==> config.mk <==
export PLATFORM = asap7
export DESIGN_NAME = stack_ctrl
export DESIGN_NICKNAME = d
export VERILOG_FILES = /design/src/rtl/chad_stack_pkg.sv /design/src/rtl/stack_ctrl.sv
export SDC_FILE = /design/constraint.sdc
export NUM_CORES = 1
export LEC_CHECK = 0
export BUFFER_PORTS_ARGS = -buffer_cell BUFx2_ASAP7_75t_R
export CAP_MARGIN = 30
export CELL_PAD_IN_SITES_DETAIL_PLACEMENT = 1
export CELL_PAD_IN_SITES_GLOBAL_PLACEMENT = 1
export CORE_MARGIN = 1
export CORE_UTILIZATION = 45
export CORNER = TC
export CTS_BUF_LIST = BUFx16f_ASAP7_75t_R
export DETAILED_ROUTE_END_ITERATION = 8
export GPL_TIMING_DRIVEN = 0
export PLACE_DENSITY_LB_ADDON = 0.1
export SLEW_MARGIN = 20
export SYNTH_ARGS = -nofsm -noshare
export SYNTH_HDL_FRONTEND = slang
export SYNTH_SLANG_ARGS = --single-unit
==> constraint.sdc <==
# times in ps, capacitances in fF
create_clock -name clk -period 700 [get_ports clk]
set_input_delay 105 -clock clk [delete_from_list [all_inputs] [get_ports clk]]
set_output_delay 105 -clock clk [all_outputs]
set_load 5 [all_outputs]
==> src/rtl/chad_stack_pkg.sv <==
// -----------------------------------------------------------------------------
// chad_stack_pkg
// Shared definitions for the stack controller: command op codes, controller
// state encoding and the stk_delta strobe encodings driven towards the stack.
// -----------------------------------------------------------------------------
package chad_stack_pkg;

  // Command op codes carried on cmd_op; codes 6 and 7 fall through as NOP.
  typedef enum logic [2:0] {
    OP_NOP     = 3'd0,
    OP_PUSH    = 3'd1,
    OP_POP     = 3'd2,
    OP_REPLACE = 3'd3,
    OP_DROPN   = 3'd4,
    OP_CLEAR   = 3'd5
  } cmd_op_e;

  // Controller states: IDLE waits, ISSUE follows a single-cycle op,
  // MULTI streams the pops of a DROPN or CLEAR.
  typedef enum logic [1:0] {
    ST_IDLE  = 2'd0,
    ST_ISSUE = 2'd1,
    ST_MULTI = 2'd2
  } state_e;

  // stk_delta encodings: bit0 = move, bit1 = direction (1 pop, 0 push).
  localparam logic [1:0] DELTA_IDLE = 2'b00;
  localparam logic [1:0] DELTA_PUSH = 2'b01;
  localparam logic [1:0] DELTA_POP  = 2'b11;

endpackage

==> src/rtl/stack_ctrl.sv <==
// -----------------------------------------------------------------------------
// stack_ctrl
// Command front-end for a head+tail hardware stack. Accepts PUSH / POP /
// REPLACE / DROPN / CLEAR commands over a valid/ready handshake and turns them
// into registered strobes (stk_hold, stk_we, stk_delta, stk_wd) for the stack
// datapath, one cycle after acceptance. DROPN and CLEAR expand into a burst of
// POP cycles while cmd_ready is held low.
//
// Optional feature: define STACK_CTRL_GUARD_EN to suppress overflowing and
// underflowing operations and raise the sticky err_ovf / err_unf flags.
// Without it every op is issued unchecked and the error flags stay 0.
//
// Ports
//   clk, rst        clock, asynchronous active-high reset
//   cmd_valid/ready command handshake
//   cmd_op          op code (see chad_stack_pkg)
//   cmd_n           DROPN count
//   cmd_data        PUSH / REPLACE data
//   stk_hold        1 in cycles carrying no stack operation
//   stk_we          stack write strobe
//   stk_delta       stack pointer move (bit0 move, bit1 pop direction)
//   stk_wd          stack write data
//   depth           live entry count, updated as each strobe cycle ends
//   empty/full/busy status flags
//   err_ovf/err_unf sticky error flags, err_clr clears both
// -----------------------------------------------------------------------------
module stack_ctrl
  import chad_stack_pkg::*;
#(
  parameter  int WIDTH = 18,
  parameter  int DEPTH = 16,
  localparam int CAP   = DEPTH + 1,
  localparam int CW    = $clog2(CAP + 1)
) (
  input  logic             clk,
  input  logic             rst,
  input  logic             cmd_valid,
  output logic             cmd_ready,
  input  logic [2:0]       cmd_op,
  input  logic [CW-1:0]    cmd_n,
  input  logic [WIDTH-1:0] cmd_data,
  output logic             stk_hold,
  output logic             stk_we,
  output logic [1:0]       stk_delta,
  output logic [WIDTH-1:0] stk_wd,
  output logic [CW-1:0]    depth,
  output logic             empty,
  output logic             full,
  output logic             busy,
  output logic             err_ovf,
  output logic             err_unf,
  input  logic             err_clr
);

`ifdef STACK_CTRL_GUARD_EN
  localparam bit GUARD_EN = 1'b1;
`else
  localparam bit GUARD_EN = 1'b0;
`endif

  localparam logic [CW-1:0] CAP_C = CW'(CAP);

  state_e           state_q, state_d;
  logic             rdy_q, rdy_d;
  logic [CW-1:0]    cnt_q, cnt_d;
  logic [CW-1:0]    depth_q, depth_d;
  logic [CW-1:0]    rem_q, rem_d;
  logic             we_q, we_d;
  logic [1:0]       delta_q, delta_d;
  logic             hold_q, hold_d;
  logic [WIDTH-1:0] wd_q, wd_d;

  logic             accept;
  logic             cnt_full;
  logic [CW-1:0]    cnt_inc;
  logic [CW-1:0]    cnt_dec;
  logic [CW-1:0]    pop_n;
  logic             unf_clip;
  logic             ovf_evt;
  logic             unf_evt;

  // cnt_q is the count as of the last accepted operation, so back-to-back
  // commands see the effect of the one still in its strobe cycle. The visible
  // depth is a one-edge-delayed copy, so it changes as each strobe cycle ends.
  assign cnt_full = (cnt_q == CAP_C);
  assign cnt_inc  = cnt_full ? cnt_q : cnt_q + 1'b1;
  assign cnt_dec  = (cnt_q == '0) ? cnt_q : cnt_q - 1'b1;

  // rdy_q stays low through reset and rises on the first edge after it.
  assign accept    = cmd_valid & cmd_ready;
  assign cmd_ready = rdy_q & (state_q != ST_MULTI);

  assign stk_hold  = hold_q;
  assign stk_we    = we_q;
  assign stk_delta = delta_q;
  assign stk_wd    = wd_q;
  assign depth     = depth_q;
  assign empty     = (depth_q == '0);
  assign full      = (depth_q == CAP_C);
  assign busy      = (state_q == ST_MULTI);

  // Number of pops a DROPN or CLEAR expands into. CLEAR pops everything; a
  // guarded DROPN asking for more than is present is clipped and flagged.
  always_comb begin
    pop_n    = '0;
    unf_clip = 1'b0;
    if (cmd_op == OP_CLEAR) begin
      pop_n = cnt_q;
    end else if (cmd_op == OP_DROPN) begin
      pop_n = cmd_n;
      if (GUARD_EN && (cmd_n > cnt_q)) begin
        pop_n    = cnt_q;
        unf_clip = 1'b1;
      end
    end
  end

  // Next-state and next-strobe logic. Strobes default to an idle cycle; an
  // accepted command loads the strobe it will present during the next cycle.
  // In MULTI the first pop was already issued on acceptance, so rem_q holds
  // the pops still to go and the last MULTI cycle returns to IDLE.
  always_comb begin
    state_d = state_q;
    rdy_d   = 1'b1;
    cnt_d   = cnt_q;
    depth_d = cnt_q;
    rem_d   = rem_q;
    we_d    = 1'b0;
    delta_d = DELTA_IDLE;
    hold_d  = 1'b1;
    wd_d    = '0;
    ovf_evt = 1'b0;
    unf_evt = 1'b0;

    case (state_q)
      ST_MULTI: begin
        if (rem_q != '0) begin
          delta_d = DELTA_POP;
          hold_d  = 1'b0;
          rem_d   = rem_q - 1'b1;
          cnt_d   = cnt_dec;
        end else begin
          state_d = ST_IDLE;
        end
      end

      default: begin
        state_d = ST_IDLE;
        if (accept) begin
          case (cmd_op)
            OP_PUSH: begin
              if (GUARD_EN && cnt_full) begin
                ovf_evt = 1'b1;
              end else begin
                we_d    = 1'b1;
                delta_d = DELTA_PUSH;
                hold_d  = 1'b0;
                wd_d    = cmd_data;
                cnt_d   = cnt_inc;
                state_d = ST_ISSUE;
              end
            end

            OP_POP: begin
              if (GUARD_EN && (cnt_q == '0)) begin
                unf_evt = 1'b1;
              end else begin
                delta_d = DELTA_POP;
                hold_d  = 1'b0;
                cnt_d   = cnt_dec;
                state_d = ST_ISSUE;
              end
            end

            OP_REPLACE: begin
              if (GUARD_EN && (cnt_q == '0)) begin
                unf_evt = 1'b1;
              end else begin
                we_d    = 1'b1;
                delta_d = DELTA_IDLE;
                hold_d  = 1'b0;
                wd_d    = cmd_data;
                state_d = ST_ISSUE;
              end
            end

            OP_DROPN, OP_CLEAR: begin
              unf_evt = unf_clip;
              if (pop_n != '0) begin
                delta_d = DELTA_POP;
                hold_d  = 1'b0;
                cnt_d   = cnt_dec;
                rem_d   = pop_n - 1'b1;
                state_d = ST_MULTI;
              end
            end

            default: begin
            end
          endcase
        end
      end
    endcase
  end

  // Main state and strobe registers. Reset aborts any burst in flight.
  always_ff @(posedge clk or posedge rst) begin
    if (rst) begin
      state_q <= ST_IDLE;
      rdy_q   <= 1'b0;
      cnt_q   <= '0;
      depth_q <= '0;
      rem_q   <= '0;
      we_q    <= 1'b0;
      delta_q <= DELTA_IDLE;
      hold_q  <= 1'b1;
      wd_q    <= '0;
    end else begin
      state_q <= state_d;
      rdy_q   <= rdy_d;
      cnt_q   <= cnt_d;
      depth_q <= depth_d;
      rem_q   <= rem_d;
      we_q    <= we_d;
      delta_q <= delta_d;
      hold_q  <= hold_d;
      wd_q    <= wd_d;
    end
  end

`ifdef STACK_CTRL_GUARD_EN
  logic err_ovf_q, err_ovf_d;
  logic err_unf_q, err_unf_d;

  // Sticky error flags; a new event on the same edge as err_clr wins.
  always_comb begin
    err_ovf_d = (err_ovf_q & ~err_clr) | ovf_evt;
    err_unf_d = (err_unf_q & ~err_clr) | unf_evt;
  end

  always_ff @(posedge clk or posedge rst) begin
    if (rst) begin
      err_ovf_q <= 1'b0;
      err_unf_q <= 1'b0;
    end else begin
      err_ovf_q <= err_ovf_d;
      err_unf_q <= err_unf_d;
    end
  end

  assign err_ovf = err_ovf_q;
  assign err_unf = err_unf_q;
`else
  logic unused_err;
  assign unused_err = ^{err_clr, ovf_evt, unf_evt};
  assign err_ovf    = 1'b0;
  assign err_unf    = 1'b0;
`endif

endmodule

==> results.json, run 1 <==
{
  "port_buffers": 59,
  "synth_cells": 215,
  "cts_hold_buf": 0,
  "multi_input_area_um2": 12.3,
  "whs_ps": 57.7,
  "worstMarginPinSlew_ps": 78.3,
  "vdd_drop_max_mv": 1.84,
  "vias_per_cell": 5.80,
  "die_x_um": 10.3,
  "place_area_um2": 39.1,
  "arrival_ps": 335,
  "grt.total_usage_pct": 7.38,
  "max_stage_delay_ps": 39,
  "coreArea_um2": 66.5,
  "grt_max_degree": 26,
  "synth_ff_type": "DFFASRHQNx1",
  "max_slew_margin_pct": 75.5,
  "fin_crit_ps": 314,
  "cts.sinks": 40,
  "total_power_mw": 0.286,
  "diodes": 0,
  "hold_violations": 0,
  "grt_pass1_wl_mm": 1.01,
  "syn-mean-instance-area_um2": 0.144,
  "pin_count": 63,
  "final_antenna_net_count": 0,
  "drtPass1Iterations": 2,
  "r2r-end": "rem_q[1]",
  "final.setup.tns_ps": 0,
  "p_leak_nw": 29.0,
  "row_count": 30,
  "mostFrequentLayoutCells": "65 x BUFx2, 41 x TIEHIx1, 40 x DFFASRHQNx1, 34 x INVx1, 27 x AND3x1",
  "hpwl_um": 493,
  "first_iter_violations": 74,
  "insertion_delay_ps": 40,
  "setup_viol": 0,
  "hold_end": "rem_q[4]",
  "seq_area_frac_synth_pct": 49.1,
  "cts_tree": "done",
  "r2r_start": "cnt_q[2]",
  "fillers": 527,
  "fmax_mhz": 3180,
  "crit_path_start_kind": "input pin",
  "grt_overflow": 0,
  "place_congestion": 0.514,
  "netlist_area_um2": 30.9,
  "wl_per_cell_um": 1.61,
  "htree_levels": 2,
  "status": "finished clean",
  "crit_required_ps": 721,
  "initial_core_util_pct": 46.4,
  "area_growth_pct": 32.2,
  "power.density_nw_per_um2": 7000,
  "critPathCaptureType": "flip-flop",
  "cts_setup_buffers": 0,
  "reg2regPathDepth": 8,
  "stdcell_area_um2": 40.8,
  "final_common_cell": "BUFx2",
  "crit_slowest_cell": "AND4x1",
  "die_h_um": 10.3,
  "cts.repair.resized": 0,
  "clk_pin_slew_worst_paths_ps": 10,
  "ys_seq_elements": 40,
  "critical_path_class": "in2reg",
  "crit_chain": "BUFx2, BUFx6f, INVx3, NAND2x1, AND4x1, AND4x1, OAI21x1, BUFx6f, OAI21x1, AO22x2",
  "worst-r2r-setup-slack_ps": 395,
  "worstHoldStart": "rem_q[4]",
  "drt_wl_total_um": 619,
  "ff_latch_area_um2": 15.2,
  "drv_cap": 0,
  "num_vias": 2227,
  "clockRootBuffer": "BUFx16f",
  "rsz0062_at_grt": "no",
  "yosysWarnings": 1,
  "path_max_fanout": 10,
  "worstHoldPathCells": 1,
  "clk_path_buf_depth": 2,
  "die_area_um2": 106,
  "skew_ps": 2.27,
  "drive_gt1_share_pct": 36.4,
  "drc_errors": 0,
  "drv_slew": 0,
  "fin_util_pct": 61.4,
  "synthDistinctLibCells": 42,
  "nets": 353,
  "async_flop_share_pct": 100,
  "fin_crit_sh_pct": 44.9,
  "hold_class": "reg2reg",
  "grt_pass1_vias": 2174,
  "cts_inserted_buffers": 5
}
==> layout make-up <==
class                   instances  share of cell area (%)
flip-flops and latches         40                    37.1
plain buffers                  12                    3.00
clock buffers                   5                    3.93
well taps                      60                    4.28
inverters                      43                    5.28
multi-input cells             118                    30.0
repair buffers                 60                    11.3
clock inverters                 3                   0.428
tie cells                      43                    4.61
==> layer usage <==
| metal | GRT usage (%) | vias up | routed length [um] | share of wire [%] |
|---|---|---|---|---|
| M5 | 2.45 | 0 | 24 | 3.9 |
| M7 | 0 | - | 0 | 0 |
| M4 | 2.28 | 32 | 43 | 6.9 |
| M2 | 16.2 | 1206 | 242 | 39 |
| M3 | 15.1 | 114 | 308 | 50 |
| M1 | - | 875 | - | - |
| M6 | 0 | 0 | 0 | 0 |
==> worst max-delay path: cells and delay by family <==
kind	cells	cell delay, ps
simple gates	3	92
buf+inv	4	84
compound gates	3	51
==> where the power goes <==
group          total, mW  switching (mW)  internal, mW
registers         0.0818          0.0104        0.0714
clock network     0.0779          0.0274        0.0504
logic              0.126          0.0717        0.0545
==> registers in the layout, summed over array words and instances, names as in the netlist <==
| signal | count |
|---|---|
| stk_delta | 2 |
| state_q | 2 |
| stk_hold | 1 |
| stk_we | 1 |
| depth | 5 |
| rem_q | 5 |
| stk_wd | 18 |
| cnt_q | 5 |
| rdy_q | 1 |
==> cells by family (layout without fill, tap and decap cells) <==
group	after synthesis	in the layout	synth area share, %
other cells	2	43	0.283
simple gates	80	80	24.4
flops	40	40	49.1
xor+xnor	5	5	2.64
compound gates	33	33	12.7
buf+inv	55	123	10.9
==> Yosys cell counts, types with 4 or more instances <==
library cell  number  area [um2]
AND2x2             7       0.612
AND3x1            27        2.36
AND4x1             6       0.612
AND5x1             4       0.467
AO21x1             9       0.787
BUFx2              6       0.437
BUFx6f             4       0.583
DFFASRHQNx1       40        15.2
INVx1             34        1.49
INVx2              4       0.233
NAND2x1           11       0.962
NOR2x1             9       0.787
OA21x2             5       0.510
OAI21x1            5       0.583
OR3x1              4       0.350
OR4x1              4       0.408
==> how the worst max path moves through the flow <==
| stage | from | to | slack, ps |
|---|---|---|---|
| 6_report | cmd_op[0] | rem_q[1] | 386 |
| 5_1_grt | cmd_op[0] | rem_q[1] | 376 |
| 4_1_cts | cmd_op[0] | rem_q[1] | 385 |
| 3_5_place_dp | cmd_op[0] | rem_q[1] | 345 |
| 3_3_place_gp | cmd_op[0] | rem_q[1] | 346 |
| 2_1_floorplan | cmd_op[0] | rem_q[1] | 383 |
==> per-stage QoR <==
step                      std cells  worst slack, ps
after global routing            384              376
final                           384              386
after CTS                       384              385
after global placement          375              346
after detailed placement        376              345
after floorplan                 256              383
Note: power is estimated with default switching activity, not from simulation.
==> run 2: changes to the inputs <==
--- a/config.mk
+++ b/config.mk
@@ -5,12 +5,13 @@
 export SDC_FILE = /design/constraint.sdc
 export NUM_CORES = 1
 export LEC_CHECK = 0
+export ABC_AREA = 1
 export BUFFER_PORTS_ARGS = -buffer_cell BUFx2_ASAP7_75t_R
 export CAP_MARGIN = 30
 export CELL_PAD_IN_SITES_DETAIL_PLACEMENT = 1
 export CELL_PAD_IN_SITES_GLOBAL_PLACEMENT = 1
 export CORE_MARGIN = 1
-export CORE_UTILIZATION = 45
+export CORE_UTILIZATION = 43
 export CORNER = TC
 export CTS_BUF_LIST = BUFx16f_ASAP7_75t_R
 export DETAILED_ROUTE_END_ITERATION = 8
==> constraint.sdc (replaced) <==
# times in ps, capacitances in fF
create_clock -name clk -period 330 [get_ports clk]
set_input_delay 49.5 -clock clk [delete_from_list [all_inputs] [get_ports clk]]
set_output_delay 49.5 -clock clk [all_outputs]
set_load 5 [all_outputs]
==> run 2 against run 1 <==
  * Wire length is 1.6% lower
  * Die area is 10% higher
  * Critical path depth is 1 lower
  * First-iteration DRC count is 64% lower
  * Cell count is 6.5% higher
==> results.json, run 2 <==
{
  "status": "finished clean",
  "max_stage_delay_ps": 59,
  "crit_buf_inv": 3,
  "drc_errors": 0,
  "crit_slowest_cell": "DFFASRHQNx1",
  "first_iter_violations": 27,
  "cts_tree": "done",
  "combPwrFrac_pct": 51.8,
  "synth_cells": 239,
  "drv_slew": 0,
  "vdd_drop_max_mv": 4.01,
  "grt_pass1_vias": 2149,
  "place_congestion": 0.501,
  "area_growth_pct": 29.4,
  "worst-r2r-setup-slack_ps": 28,
  "reg2regPathDepth": 9,
  "arrival_ps": 322,
  "total_power_mw": 0.697,
  "fin_crit_ps": 302,
  "hold_violations": 0,
  "multi_input_area_um2": 14.4,
  "largest_reg_flops": 18,
  "synth-compound-area-share_pct": 12.0,
  "netlist_area_um2": 33.3,
  "die_x_um": 10.8,
  "p_int_mw": 0.400,
  "skew_ps": 2.53,
  "num_vias": 2193,
  "synth_comb_area_leader": "simple AND/OR/NAND/NOR gates",
  "r2r_start": "state_q[1]",
  "initial_core_util_pct": 44.1,
  "power.density_nw_per_um2": 16200,
  "clk_path_buf_depth": 2,
  "htree_levels": 2,
  "fin_crit_sh_pct": 91.6,
  "fin_util_pct": 57.0,
  "ys_seq_elements": 40,
  "cts_hold_buf": 0,
  "synth_commonest_cells": "45 x INVx1, 40 x DFFASRHQNx1, 23 x AND2x2, 19 x NAND2x1, 19 x OAI21x1",
  "max_slew_margin_pct": 70.3,
  "pwr-share-seq_pct": 25.3,
  "synth_ff_type": "DFFASRHQNx1",
  "power.switching_mw": 0.297,
  "post-synth-top-area-cell": "DFFASRHQNx1",
  "row_count": 32,
  "syn-mean-instance-area_um2": 0.139,
  "clockRootBuffer": "BUFx16f",
  "die_h_um": 10.8,
  "wl_per_cell_um": 1.49,
  "synth-adder-area-share_pct": 0,
  "fillers": 595,
  "async_flop_share_pct": 100,
  "cts_inserted_buffers": 5,
  "seq_area_frac_synth_pct": 45.5,
  "drv_cap": 0,
  "cts.repair.resized": 0,
  "rsz0062_at_grt": "no",
  "critical_path_class": "reg2reg",
  "hpwl_um": 502,
  "synth_xor_area_share_pct": 1.93,
  "grt_overflow": 0,
  "switching_share_pct": 42.6,
  "grt_max_degree": 22,
  "p_leak_nw": 31.0,
  "nets": 375,
  "drt_wl_total_um": 609,
  "synthDistinctLibCells": 29,
  "hold_class": "in2async",
  "synth_top_area_share_pct": 45.5,
  "post-place-ws_ps": 22.7,
  "final_antenna_net_count": 0,
  "ff_latch_area_um2": 15.2,
  "fmax_mhz": 3310,
  "final.setup.tns_ps": 0,
  "critPathCaptureType": "flip-flop",
  "dp_cells": 402,
  "final_common_cell": "BUFx2",
  "r2r-end": "cnt_q[2]",
  "crit_chain": "INVx2, AND2x4, INVx2, AO21x2, AND3x1, BUFx3, AOI21x1, NAND2x1, NAND2x1",
  "drtPass1Iterations": 2,
  "synth_area_leaders": "DFFASRHQNx1 46%, OAI21x1 6.7%, AND2x2 6.0%",
  "clk_pin_slew_worst_paths_ps": 10,
  "port_buffers": 57,
  "path_max_fanout": 9,
  "worstMarginPinSlew_ps": 95.0,
  "vias_per_cell": 5.36,
  "setup_viol": 0,
  "fin_cells": 409,
  "grt.total_usage_pct": 6.72,
  "insertion_delay_ps": 40,
  "cts.sinks": 40,
  "diodes": 0,
  "die_area_um2": 117,
  "setup_slack_ps": 27.9,
  "crit_path_start_kind": "flip-flop",
  "synth.most_common_cell": "INVx1",
  "mostFrequentLayoutCells": "65 x BUFx2, 45 x INVx1, 41 x TIEHIx1, 40 x DFFASRHQNx1, 23 x AND2x2",
  "pin_count": 63,
  "drive_gt1_share_pct": 35.4,
  "crit_required_ps": 350,
  "path_delay_family": "simple AND/OR/NAND/NOR gates",
  "power_frac_clock_pct": 22.9,
  "synthSimpleGateAreaFrac_pct": 29.5,
  "grt_pass1_wl_um": 988,
  "yosysWarnings": 1,
  "cts_setup_buffers": 0,
  "coreArea_um2": 75.6
}
[run 2: cells by family (layout without fill, tap and decap cells)]
family                 Yosys count  count (layout)
other                            2              43
XOR/XNOR                         4               4
AND/OR/NAND/NOR                 96              96
AO/OA/AOI/OAI                   35              35
buffers and inverters           62             127
flip-flops                      40              40
[run 2: stage by stage]
step | instance area [um2] | hold WS (ps)
floorplan | 35.1 | 56.3
global placement | 41.1 | 62.2
detailed placement | 41.4 | 61.7
CTS | 43.1 | 30.3
global route | 43.1 | 30.7
finish | 43.1 | 30.6
[run 2: cell type report]
type	instances	share of cell area, %
plain buffers	12	2.98
clock buffers	5	3.72
clock inverters	2	0.237
inverters	50	5.41
multi-input cells	135	33.5
flip-flops and latches	40	35.2
well taps	64	4.33
tie cells	43	4.36
repair buffers	58	10.3
[run 2: worst max-delay path by stage]
stage | startpoint | endpoint | slack [ps] | cells past startpoint
after floorplan | state_q[0] | cnt_q[2] | 34 | 9
after detailed placement | cmd_op[1] | rem_q[1] | 23 | 11
after global routing | state_q[1] | cnt_q[3] | 15 | 9
after global placement | cmd_op[1] | rem_q[1] | 24 | 11
after CTS | state_q[1] | cnt_q[2] | 26 | 9
final | state_q[1] | cnt_q[2] | 28 | 9
[run 2: power by group through the flow]
stage	Clock, mW	Sequential (mW)	Combinational (mW)
2_1_floorplan	0	0.175	0.311
3_3_place_gp	0	0.178	0.360
3_5_place_dp	0	0.178	0.364
4_1_cts	0.161	0.176	0.365
5_1_grt	0.166	0.178	0.382
6_report	0.160	0.176	0.361
[run 2: routing by layer]
| layer | up-vias | track usage (%) | wire, um | part of all wire, % |
|---|---|---|---|---|
| M5 | 0 | 1.85 | 20 | 3.3 |
| M6 | 0 | 0 | 0 | 0 |
| M3 | 97 | 13.6 | 287 | 47 |
| M7 | - | 0 | 0 | 0 |
| M4 | 24 | 1.89 | 60 | 9.9 |
| M1 | 887 | - | - | - |
| M2 | 1185 | 15.5 | 239 | 39 |
==> run 3: changes to the inputs <==
--- a/config.mk
+++ b/config.mk
@@ -11,7 +11,7 @@
 export CELL_PAD_IN_SITES_DETAIL_PLACEMENT = 1
 export CELL_PAD_IN_SITES_GLOBAL_PLACEMENT = 1
 export CORE_MARGIN = 1
-export CORE_UTILIZATION = 43
+export CORE_UTILIZATION = 46
 export CORNER = TC
 export CTS_BUF_LIST = BUFx16f_ASAP7_75t_R
 export DETAILED_ROUTE_END_ITERATION = 8
==> constraint.sdc (replaced) <==
# times in ps, capacitances in fF
create_clock -name clk -period 370 [get_ports clk]
set_input_delay 55.5 -clock clk [delete_from_list [all_inputs] [get_ports clk]]
set_output_delay 55.5 -clock clk [all_outputs]
set_load 5 [all_outputs]
==> run 3 against run 2 <==
  * Register-to-register slack better by 34 ps
  * Non-clock buffer count unchanged
  * Clock skew up 0.50 ps
  * Final area up 0.17%
  * Total power fell by 10%
  * Critical path type unchanged
  * Critical endpoint is now cnt_q[3]
  * Largest cell class unchanged
==> results.json, run 3 (synthesis gave the netlist of run 2 again) <==
{
  "status": "finished clean",
  "max_stage_delay_ps": 60,
  "worstMarginPinSlew_ps": 81.4,
  "drv_cap": 0,
  "grt_util_m3_pct": 14.8,
  "grt.m2_usage_pct": 15.0,
  "max_slew_margin_pct": 74.5,
  "drc_errors": 0,
  "grt_max_degree": 26,
  "crit_path_start_kind": "flip-flop",
  "cts.repair.resized": 0,
  "final_antenna_net_count": 0,
  "wl_per_cell_um": 1.48,
  "drv_slew": 0,
  "dp_cells": 400,
  "final.setup.tns_ps": 0,
  "clockRootBuffer": "BUFx16f",
  "nets": 375,
  "hold_class": "in2async",
  "crit_slowest_cell": "DFFASRHQNx1",
  "row_count": 31,
  "power.density_nw_per_um2": 14500,
  "grt.busiest_layer": "M2",
  "ff_latch_area_um2": 15.2,
  "num_vias": 2137,
  "vdd_drop_max_mv": 4.85,
  "grt_pass1_wl_mm": 1.01,
  "hold_violations": 0,
  "fin_crit_ps": 308,
  "die_h_um": 10.5,
  "largest_reg_flops": 18,
  "clk_pin_slew_worst_paths_ps": 11,
  "critical_path_class": "reg2reg",
  "mostFrequentLayoutCells": "65 x BUFx2, 45 x INVx1, 41 x TIEHIx1, 40 x DFFASRHQNx1, 23 x AND2x2",
  "crit_chain": "INVx2, AND2x4, INVx2, AO21x2, AND3x1, BUFx3, AOI21x1, NAND2x1, NAND2x1",
  "path_max_fanout": 9,
  "fillers": 558,
  "area_growth_pct": 29.6,
  "cts_hold_buf": 0,
  "fin_crit_sh_pct": 83.3,
  "setup_viol": 0,
  "coreArea_um2": 71.0,
  "fin_cells": 408,
  "rsz0062_at_grt": "no",
  "insertion_delay_ps": 40,
  "skew_ps": 3.03,
  "grt_overflow": 0,
  "hpwl_um": 508,
  "diodes": 0,
  "first_iter_violations": 26,
  "use_m4_pct": 2.42,
  "total_power_mw": 0.627,
  "cts_setup_buffers": 0,
  "die_x_um": 10.5,
  "clk_path_buf_depth": 2,
  "drtPass1Iterations": 2,
  "arrival_ps": 329,
  "initial_core_util_pct": 46.9,
  "fmax_mhz": 3250,
  "grt_pass1_vias": 2205,
  "multi_input_area_um2": 14.4,
  "critPathCaptureType": "flip-flop",
  "whs_ps": 33.5,
  "place_congestion": 0.508,
  "stdcell_area_um2": 43.2,
  "cts_inserted_buffers": 5,
  "port_buffers": 57,
  "place_area_um2": 41.4,
  "p_leak_nw": 31.2,
  "die_area_um2": 110,
  "pin_count": 63,
  "htree_levels": 2,
  "cts.sinks": 40,
  "cts_tree": "done",
  "drt_wl_total_um": 603,
  "crit_required_ps": 391,
  "final_common_cell": "BUFx2",
  "grt.total_usage_pct": 7.14,
  "drive_gt1_share_pct": 35.5,
  "vias_per_cell": 5.24
}
==> run 3: cell types whose count changed in the layout (fill, tap and decap cells not counted) <==
| cell | before | now |
|---|---|---|
| BUFx16f | 5 | 6 |
| BUFx12f | 3 | 2 |
| INVx3 | 1 | 2 |
==> run 3: final cells by class <==
| cell class | instances | area share (%) |
|---|---|---|
| buffer | 12 | 2.97 |
| clock buffer | 5 | 3.71 |
| clock inverter | 3 | 0.405 |
| inverter | 50 | 5.40 |
| multi-input combinational | 135 | 33.5 |
| sequential | 40 | 35.1 |
| tap | 62 | 4.19 |
| tie | 43 | 4.36 |
| timing repair buffer | 58 | 10.4 |
==> run 3: where the power goes <==
group / internal [mW] / switching, mW
sequential: 0.139 / 0.0183
combinational: 0.124 / 0.199
clock: 0.0954 / 0.0513
==> run 3: critical path, delay by kind of cell (launching register included) <==
kind,cells,cell delay (ps)
compound gates,2,77
buf+inv,3,69
flops,1,60
simple gates,4,79
==> run 3: layer usage <==
metal | vias up | share of wire [%] | wire length [um]
M1 | 888 | - | -
M2 | 1126 | 38 | 231
M3 | 91 | 49 | 297
M4 | 32 | 7.5 | 45
M5 | 0 | 4.6 | 28
M6 | 0 | 0 | 0
M7 | - | 0 | 0
==> run 3: path summary, 6_finish.rpt <==
check                              from    endpoint  slack (ps)  depth (start not counted)
max reg2reg                  state_q[1]    cnt_q[3]          62                          9
min in group clk           cmd_data[12]  stk_wd[12]          36                          2
max in group asynchronous           rst    stk_hold         257                          3
min reg2reg                    rem_q[2]    rem_q[2]          63                          1
min                                 rst   stk_wd[3]          33                          2
max                          state_q[1]    cnt_q[3]          62                          9
==> run 3: stage by stage <==
stage	utilization, %	setup slack, ps
after floorplan	-	73.8
after global placement	57.9	59.7
after detailed placement	58.3	57.4
after CTS	60.8	59.7
after global routing	60.8	49.9
final	60.8	61.8
